--- config.mk ---
export PLATFORM = asap7
export DESIGN_NAME = ex_wb_forward
export DESIGN_NICKNAME = d
export VERILOG_FILES = /design/src/rtl/ex_wb_forward.sv
export SDC_FILE = /design/constraint.sdc
export NUM_CORES = 1
export LEC_CHECK = 0
export BUFFER_PORTS_ARGS = -buffer_cell BUFx2_ASAP7_75t_R
export CORE_ASPECT_RATIO = 0.9
export CORE_MARGIN = 1
export CORE_UTILIZATION = 49
export CORNER = BC
export DETAILED_ROUTE_END_ITERATION = 16
export GPL_ROUTABILITY_DRIVEN = 0
export GPL_TIMING_DRIVEN = 0
export PLACE_DENSITY = 0.71
export SYNTH_ARGS = -nofsm -noshare
export SYNTH_HDL_FRONTEND = slang
export SYNTH_SLANG_ARGS = --single-unit
--- constraint.sdc ---
# times in ps, capacitances in fF
create_clock -name clk -period 320 [get_ports clk]
set_input_delay 48 -clock clk [delete_from_list [all_inputs] [get_ports clk]]
set_output_delay 48 -clock clk [all_outputs]
set_load 1 [all_outputs]
--- src/rtl/ex_wb_forward.sv ---
// ex_wb_forward
// Writeback stage of the 4-stage pipeline. It registers the EX result into the
// WB pipeline register and commits it to the register file on the next edge.
// It supplies the operand-A bypass to the ALU and serves the two ID-stage
// read ports with write-through from the WB register. It also counts
// committed writes.
//
// Ports
//   clk, rst_n            clock, asynchronous active-low reset
//   ex_valid, ex_we       EX instruction present / writes a register
//   ex_rd, ex_result      EX destination and ALU result
//   ex_rs1                EX operand-A source (forward compare)
//   flush                 kill the EX instruction
//   id_rs1, id_rs2        ID read addresses
//   rs1_data, rs2_data    ID read data (combinational, bypassed)
//   forward_sel/forward_a operand-A bypass to the ALU
//   wb_valid/wb_rd/wb_data WB pipeline register
//   commit_cnt            committed-write counter (wraps)
module ex_wb_forward #(
    parameter int DATA_W  = 8,
    parameter int REG_CNT = 8,
    parameter int ADDR_W  = 3
) (
    input  logic              clk,
    input  logic              rst_n,
    input  logic              ex_valid,
    input  logic              ex_we,
    input  logic [ADDR_W-1:0] ex_rd,
    input  logic [DATA_W-1:0] ex_result,
    input  logic [ADDR_W-1:0] ex_rs1,
    input  logic              flush,
    input  logic [ADDR_W-1:0] id_rs1,
    input  logic [ADDR_W-1:0] id_rs2,
    output logic [DATA_W-1:0] rs1_data,
    output logic [DATA_W-1:0] rs2_data,
    output logic              forward_sel,
    output logic [DATA_W-1:0] forward_a,
    output logic              wb_valid,
    output logic [ADDR_W-1:0] wb_rd,
    output logic [DATA_W-1:0] wb_data,
    output logic [15:0]       commit_cnt
);

    logic [DATA_W-1:0] regs [REG_CNT];
    logic              capture;

    // A write to r0 is dropped here, so r0 never enters WB and is never
    // committed, forwarded or bypassed.
    assign capture = ex_valid & ex_we & ~flush & (ex_rd != '0);

    always_ff @(posedge clk or negedge rst_n) begin
        if (!rst_n) begin
            wb_valid   <= 1'b0;
            wb_rd      <= '0;
            wb_data    <= '0;
            commit_cnt <= '0;
            for (int i = 0; i < REG_CNT; i++) begin
                regs[i] <= '0;
            end
        end else begin
            wb_valid <= capture;
            wb_rd    <= ex_rd;
            wb_data  <= ex_result;
            if (wb_valid) begin
                regs[wb_rd] <= wb_data;
                commit_cnt  <= commit_cnt + 16'd1;
            end
        end
    end

    assign forward_sel = wb_valid & (wb_rd == ex_rs1);
    assign forward_a   = wb_data;

    // Write-through: the entry committing this cycle is returned instead of
    // the stale array value.
    function automatic logic [DATA_W-1:0] read_port(input logic [ADDR_W-1:0] addr);
        if (addr == '0)
            return '0;
        else if (wb_valid && (wb_rd == addr))
            return wb_data;
        else
            return regs[addr];
    endfunction

    always_comb begin
        rs1_data = read_port(id_rs1);
        rs2_data = read_port(id_rs2);
    end

endmodule

==> results.cfg, run 1 <==
[setup_path]
cp_max_fo = 16
crit_chain = BUFx2 -> INVx1 -> AND4x2 -> OR3x1 -> OA21x2 -> BUFx2
reg2reg_from = commit_cnt[0]
cp.arrival_ps = 254
critPathRequiredTime_ps = 272
max_stage_delay_ps = 55
start_kind = flop
rrSetupSlack_ps = 70
cp_common_cell = BUFx2
rr_endpoint = commit_cnt[15]
end_kind = output pin
ff2ff_path_depth = 5
crit_type = reg2out
critPathSlowestCell = AND4x2

[logic_synthesis]
async_reset_ff_frac = 1.000
synthCells = 597
ys.flop_type = DFFASRHQNx1
synth_top_cell_by_area = DFFASRHQNx1
synth_area_leaders = DFFASRHQNx1, NAND2x1, OA21x2, BUFx2, AO21x1
yosys_warnings = 1
ys_seq_area_frac = 0.4302
synth_cell_types = 23
syn_avg_cell_area_um2 = 0.1358
synth.top_cells.by_count = NAND2x1, DFFASRHQNx1, OA21x2, BUFx2, INVx1
ys_ff_latch = 92
synth_most_common_cell = NAND2x1
yosysTopAreaCellShare = 0.4302
synthesis.area_um2 = 81.07

[detailed_routing]
via_count = 6229
drtIter0Drc = 175
first_pass_iters = 4
wl_um = 1933
ant_nets = 0
post_drt_wl_per_cell_um = 2.202
drcViolationCount = 0
avgViaCountPerCell = 7.095

[pwr]
pwr-share-seq = 0.448
peakVddDrop_v = 0.004075
clkPwrFrac = 0.198
power_switching_w = 0.0004371
internal_power_w = 0.0008176
p_comb_frac = 0.354
leakagePower_nw = 50.58
netSwitchingFraction = 0.3484
power_density_mw_per_mm2 = 13080

[placement]
dp_hpwl_um = 1402
postPlaceCellArea_um2 = 93.08
dp.cells = 851
portBuffers = 75

[sta]
skew_ps = 3.711
max_freq_mhz = 3310
hold-worst-slack_ps = 2.962
hold_violations = 0
drv_slew = 0
rsz0062_at_grt = false
setup_violations = 0
slew_headroom = 0.7870
min_period_ps = 302.2
fin_tns_setup_ps = 0
tightest_slew_ps = 68.16
min_period_over_period = 0.9442

[floorplanning]
die-area_um2 = 221.0
die-width_um = 15.56
die_y_um = 14.20
initial_core_util = 0.5055
core_area_um2 = 160.4
boundaryPins = 78
rows = 44

[final_layout]
area_delta_synth_final_pct = 18.36
nets = 810
num_antenna_cells = 0
drive_gt1_frac = 0.4203
design_area_um2 = 95.95
instances_no_fill = 878

[job]
max-cap-violations = 0

[grt]
grt_max_degree = 93
grt_overflow = 0
grt_pass1_wl_um = 2941
grt_usage = 0.1079
grt_pass1_vias = 5809

[cts]
insertion_delay_ps = 51
cts_max_path_buffers = 2
numCtsBuffers = 9
cts.htree.levels = 3
clk_pin_slew_ps = 21
cts_tree = built
clockRootBuffer = BUFx4
cts_sinks = 92

[min_path]
hold_path.class = in2async

[status]
status = finished clean
-- per-stage QoR --
stage | utilization | worst slack (ps) | total power [W]
after floorplan | - | 85.28 | 0.0009181
after global routing | 0.5983 | 6.252 | 0.001292
after CTS | 0.5952 | 3.579 | 0.001252
after detailed placement | 0.5804 | 52.47 | 0.001008
final | 0.5983 | 17.85 | 0.001255
after global placement | 0.5804 | 52.28 | 0.001003
-- timing repair --
| item | CTS | global route |
|---|---|---|
| hold buffers | 11 | 0 |
| setup buffers | 0 | 0 |
| pin swaps | 0 | 0 |
| setup endpoints to repair | 2 | 8 |
| endpoints found under the hold margin | 11 | 0 |
| resized for setup | 2 | 0 |
-- layout make-up --
cell class / instances / area (um^2)
fillers: 881 / 64.43
repair buffers: 88 / 6.911
inverters: 52 / 2.274
multi-input cells: 396 / 39.82
well taps: 88 / 2.566
flip-flops and latches: 92 / 34.88
plain buffers: 54 / 3.937
clock buffers: 9 / 0.9185
clock inverters: 7 / 0.6269
tie cells: 92 / 4.024
-- routing by layer --
layer  up-vias  wire [um]  global-route usage
M1        2255          -                   -
M2        3407        682              0.2397
M3         481        943              0.2206
M4          80        235             0.03468
M5           4         66             0.03021
M6           2          1                   0
M7           -          3            0.001591
-- flip-flops by register name, indices dropped and copies added (netlist names) --
| name | count |
|---|---|
| commit_cnt | 16 |
| forward_a | 8 |
| regs | 64 |
| wb_rd | 3 |
| wb_valid | 1 |
-- critical path: cells and delay by family, from the launching register on --
kind / cells / cell delay (ps)
AOI/OAI and AO/OA: 1 / 16
buffers and inverters: 3 / 64
DFF: 1 / 45
and+or+nand+nor: 2 / 74
-- cell families after synthesis --
kind of cell / after synthesis / synth area share
flops: 92 / 0.4302
buf+inv: 108 / 0.07842
simple gates: 185 / 0.2061
compound gates: 191 / 0.2446
xor+xnor: 20 / 0.04011
other cells: 1 / 0.0005396
-- worst max path at each step --
stage	start	to	slack [ps]	depth (start not counted)
floorplan	id_rs2[1]	rs2_data[5]	85	6
global placement	id_rs1[1]	rs1_data[6]	52	8
detailed placement	id_rs1[1]	rs1_data[6]	52	8
CTS	wb_valid	rs2_data[5]	4	7
global route	wb_valid	rs2_data[2]	6	6
finish	wb_valid	rs1_data[2]	18	6
-- power groups by stage --
stage	clock network [W]	logic, W	registers, W
4_1_cts	0.000250	0.000439	0.000563
6_report	0.000248	0.000444	0.000562
2_1_floorplan	0	0.000356	0.000562
3_5_place_dp	0	0.000434	0.000574
3_3_place_gp	0	0.000430	0.000573
5_1_grt	0.000263	0.000462	0.000568
-- placed cells by master (no fill, tap or decap), types with 4 or more instances in the layout --
cell and count:
AND3x1 5, OAI21x1 4, NAND2x1 102, AND4x1 5, AO21x1 43, BUFx2 140, TIEHIx1 92, OR3x1 16
BUFx4 9, AOI21x1 30, XOR2x2 10, INVx1 52, OA21x2 82, OR4x1 8, DFFASRHQNx1 92, XNOR2x2 7
AND2x2 35, OA211x2 32
No activity file was read; power rests on OpenSTA's default activity.
==> run 2: changes to the inputs <==
CORE_ASPECT_RATIO = default   (was 0.9)
==> results.cfg, run 2 (same netlist as run 1, synthesis figures left out) <==
[detailed_routing]
drtIter0Drc = 180
wl_um = 1950
avgViaCountPerCell = 7.071
drcViolationCount = 0
post_drt_wl_per_cell_um = 2.206
via_count = 6251
first_pass_iters = 4
ant_nets = 0

[setup_path]
cp_common_cell = BUFx2
worst_path_dominant_cell_family = simple AND/OR/NAND/NOR gates
critPathSlowestCell = AND4x2
cp_max_fo = 16
path_buf_inv = 3
cp.arrival_ps = 255
crit_type = reg2out
crit_chain = BUFx2 -> INVx1 -> AND4x2 -> OR3x1 -> OA21x2 -> BUFx2
rrSetupSlack_ps = 70
reg2reg_from = commit_cnt[0]
max_stage_delay_ps = 53
ff2ff_path_depth = 5
end_kind = output pin
critPathRequiredTime_ps = 272
start_kind = flop
rr_endpoint = commit_cnt[15]

[sta]
hold_violations = 0
min_period_ps = 302.9
skew_ps = 4.227
rsz0062_at_grt = false
max_freq_mhz = 3301
drv_slew = 0
slew_headroom = 0.7426
tightest_slew_ps = 82.38
fin_tns_setup_ps = 0
setup_violations = 0
min_period_over_period = 0.9467

[cts]
clockRootBuffer = BUFx4
numCtsBuffers = 9
insertion_delay_ps = 52
cts_sinks = 92
clk_pin_slew_ps = 24
cts_max_path_buffers = 2
cts_tree = built
cts.htree.levels = 3

[placement]
portBuffers = 75
dp_hpwl_um = 1417
postPlaceCellArea_um2 = 93.25

[final_layout]
largest_reg_flops = 64
design_area_um2 = 96.43
nets = 810
mostFrequentLayoutCells = BUFx2, NAND2x1, DFFASRHQNx1, TIEHIx1, OA21x2
drive_gt1_frac = 0.4203
final_common_cell = BUFx2
num_antenna_cells = 0
regMostFlops = regs
area_delta_synth_final_pct = 18.96

[grt]
grt_overflow = 0
grt_pass1_wl_um = 2982
grt_usage = 0.1085
grt_pass1_vias = 5699
grt_max_degree = 93

[floorplanning]
die-width_um = 14.86
die-area_um2 = 220.9
core_area_um2 = 162.4
initial_core_util = 0.4991
rows = 47
boundaryPins = 78
die_y_um = 14.86

[pwr]
power_switching_w = 0.0004331
pwr-share-seq = 0.445
power_density_mw_per_mm2 = 13100
p_comb_frac = 0.352
peakVddDrop_v = 0.003287
netSwitchingFraction = 0.3429
clkPwrFrac = 0.203
internal_power_w = 0.0008300
leakagePower_nw = 50.68

[min_path]
hold_path.class = in2async

[status]
status = finished clean

[job]
max-cap-violations = 0
==> run 2: cell types whose count changed in the layout (fill, tap and decap cells not counted), sizes merged <==
| cell | change |
|---|---|
| BUF | +1 |
| CKINVDC | +1 |
| INV | -2 |
==> run 2: what timing repair did <==
item	4_1_cts	5_1_grt
setup endpoints to repair	2	11
resized for setup	2	0
hold endpoints to repair	11	0
setup buffers	0	0
hold buffers	11	0
==> run 2: stage by stage <==
stage               cells  utilization  hold slack [ps]  setup WS (ps)  power (W)
floorplan             688            -            31.10          85.28  0.0009181
global placement      857       0.5742            41.87          51.50   0.001003
detailed placement    857       0.5742            43.11          50.79   0.001009
CTS                   884       0.5907            2.663          3.076   0.001262
global route          884       0.5938           0.5542          5.289   0.001303
finish                884       0.5938            1.288          17.06   0.001263
==> run 2: layout make-up <==
cell class	count	area, um^2
Multi-Input combinational cell	396	39.82
Clock inverter	6	0.7582
Sequential cell	92	34.88
Buffer	54	3.937
Fill cell	866	65.97
Timing Repair Buffer	88	6.911
Tap cell	94	2.741
Tie cell	92	4.024
Clock buffer	10	1.094
Inverter	52	2.274
==> run 2: routing by layer <==
| layer | global-route usage | vias to the layer above | routed length [um] |
|---|---|---|---|
| M1 | - | 2255 | - |
| M2 | 0.2413 | 3454 | 700 |
| M3 | 0.2156 | 452 | 954 |
| M4 | 0.03050 | 84 | 206 |
| M5 | 0.04238 | 4 | 82 |
| M6 | 0.0002869 | 2 | 0 |
| M7 | 0.002821 | - | 5 |
==> run 2: power groups by stage <==
stage | Sequential (W) | Clock (W) | Combinational (W)
floorplan | 0.000562 | 0 | 0.000356
finish | 0.000562 | 0.000257 | 0.000444
CTS | 0.000563 | 0.000260 | 0.000440
detailed placement | 0.000574 | 0 | 0.000435
global placement | 0.000573 | 0 | 0.000430
global route | 0.000568 | 0.000273 | 0.000462
==> run 2: worst max path at each step <==
stage	startpoint	to	slack, ps	depth (start not counted)
2_1_floorplan	id_rs2[1]	rs2_data[5]	85	6
3_3_place_gp	id_rs1[1]	rs1_data[6]	52	8
3_5_place_dp	id_rs1[1]	rs1_data[1]	51	8
4_1_cts	wb_valid	rs1_data[5]	3	7
5_1_grt	wb_valid	rs1_data[5]	5	6
6_report	wb_valid	rs1_data[5]	17	6
==> run 3: changes to the inputs <==
CTS_BUF_LIST = BUFx2_ASAP7_75t_R   (was default)
==> results.cfg, run 3 (same netlist as run 1, synthesis figures left out) <==
[cts]
insertion_delay_ps = 52
clk_pin_slew_ps = 34
cts.htree.levels = 3
postCtsSetupRepairBufs = 0
clockRootBuffer = BUFx2
cts_tree = built
numCtsBuffers = 9
cts_sinks = 92
cts_max_path_buffers = 2

[detailed_routing]
drcViolationCount = 0
post_drt_wl_per_cell_um = 2.197
wl_m2_um = 709
ant_nets = 0
drtIter0Drc = 174
wl_m4_um = 212
wl_um = 1973
via_count = 6311
first_pass_iters = 4
wl_m3_um = 951
avgViaCountPerCell = 7.028

[grt]
grt_pass1_wl_um = 2969
grt_max_degree = 93
grt_pass1_vias = 5690
grt_usage = 0.1078
grt_overflow = 0

[sta]
fin_tns_setup_ps = 0
setup_violations = 0
drv_slew = 0
rsz0062_at_grt = false
min_period_ps = 308.1
skew_ps = 5.051
max_freq_mhz = 3246
slew_headroom = 0.7432
tightest_slew_ps = 82.18
min_period_over_period = 0.9627
hold-worst-slack_ps = 5.099
hold_violations = 0

[final_layout]
drive_gt1_frac = 0.4303
area_delta_synth_final_pct = 19.75
regMostFlops = regs
nets = 824
design_area_um2 = 97.07
final_common_cell = BUFx2
num_antenna_cells = 0
mostFrequentLayoutCells = BUFx2, NAND2x1, DFFASRHQNx1, TIEHIx1, OA21x2
largest_reg_flops = 64

[setup_path]
rr_endpoint = commit_cnt[15]
cp_max_fo = 16
critPathSlowestCell = AND4x2
crit_type = reg2out
max_stage_delay_ps = 54
crit_chain = BUFx2 -> INVx1 -> AND4x2 -> OR3x1 -> OA21x2 -> BUFx2
ff2ff_path_depth = 5
critPathRequiredTime_ps = 272
end_kind = output pin
cp.arrival_ps = 260
rrSetupSlack_ps = 66
cp_common_cell = BUFx2
start_kind = flop
reg2reg_from = commit_cnt[0]

[pwr]
internal_power_w = 0.0007923
power_switching_w = 0.0004347
pwr-share-seq = 0.459
leakagePower_nw = 50.88
power_density_mw_per_mm2 = 12640
netSwitchingFraction = 0.3543
clkPwrFrac = 0.176
p_comb_frac = 0.365
peakVddDrop_v = 0.002964

[min_path]
whs_path_depth = 3
hold_path.class = in2reg
hold-path-endpoint = wb_valid
min_from = flush

[floorplanning]
rows = 47
die-area_um2 = 220.9
die-width_um = 14.86
boundaryPins = 78
die_y_um = 14.86
initial_core_util = 0.4991
core_area_um2 = 162.4

[job]
max-cap-violations = 0

[placement]
dp_hpwl_um = 1417
postPlaceCellArea_um2 = 93.25
portBuffers = 75

[status]
status = finished clean
## run 3: cell count changes in the layout (fill, tap and decap cells not counted)
| cell | previous run | this run |
|---|---|---|
| BUFx4 | 9 | 0 |
| BUFx8 | 1 | 0 |
| INVx2 | 0 | 1 |
| BUFx2 | 140 | 163 |
## run 3: worst max path at each step
stage | depth (start not counted) | slack [ps] | from | to
finish | 6 | 12 | wb_valid | rs2_data[4]
global route | 6 | 1 | wb_valid | rs2_data[4]
CTS | 6 | 14 | wb_valid | rs2_data[4]
detailed placement | 8 | 51 | id_rs1[1] | rs1_data[1]
global placement | 8 | 52 | id_rs1[1] | rs1_data[6]
floorplan | 6 | 85 | id_rs2[1] | rs2_data[5]
## run 3: layout make-up
class                      instances  area [um^2]
inverter                          52        2.274
clock buffer                       9       0.6561
fill                             875        65.33
tie                               92        4.024
clock inverter                     7       0.8165
timing repair buffer             102        7.932
multi-input combinational        396        39.82
sequential                        92        34.88
buffer                            54        3.937
tap                               94        2.741
## run 3: timing repair
item,in CTS,in global routing
hold buffers,14,11
hold endpoints to repair,12,29
endpoints found under the setup margin,16,0
gates resized for setup,2,0
## run 3: power groups by stage
stage / registers [W] / clock network (W) / logic, W
2_1_floorplan: 0.000562 / 0 / 0.000356
3_3_place_gp: 0.000573 / 0 / 0.000430
3_5_place_dp: 0.000574 / 0 / 0.000435
4_1_cts: 0.000563 / 0.000220 / 0.000440
5_1_grt: 0.000568 / 0.000233 / 0.000466
6_report: 0.000563 / 0.000217 / 0.000448
## run 3: worst max-delay path, delay by kind of cell (launching register included)
kind | cells | cell delay [ps]
buffers and inverters | 3 | 63
DFF | 1 | 48
AOI/OAI and AO/OA | 1 | 15
and+or+nand+nor | 2 | 72
## run 3: layer usage
| layer | vias up | track usage | part of all wire |
|---|---|---|---|
| M7 | - | 0.002821 | 0.0025 |
| M6 | 2 | 0.0002869 | 0.00051 |
| M2 | 3459 | 0.2419 | 0.36 |
| M4 | 83 | 0.02891 | 0.11 |
| M1 | 2283 | - | - |
| M5 | 8 | 0.04366 | 0.047 |
| M3 | 476 | 0.2124 | 0.48 |
## run 3: through the flow
stage	util	std cells	setup slack [ps]	total power [W]
2_1_floorplan	-	688	85.28	0.0009181
3_3_place_gp	0.5742	857	51.50	0.001003
3_5_place_dp	0.5742	857	50.79	0.001009
4_1_cts	0.5888	885	13.52	0.001224
5_1_grt	0.5977	898	1.352	0.001268
6_report	0.5977	898	11.94	0.001227
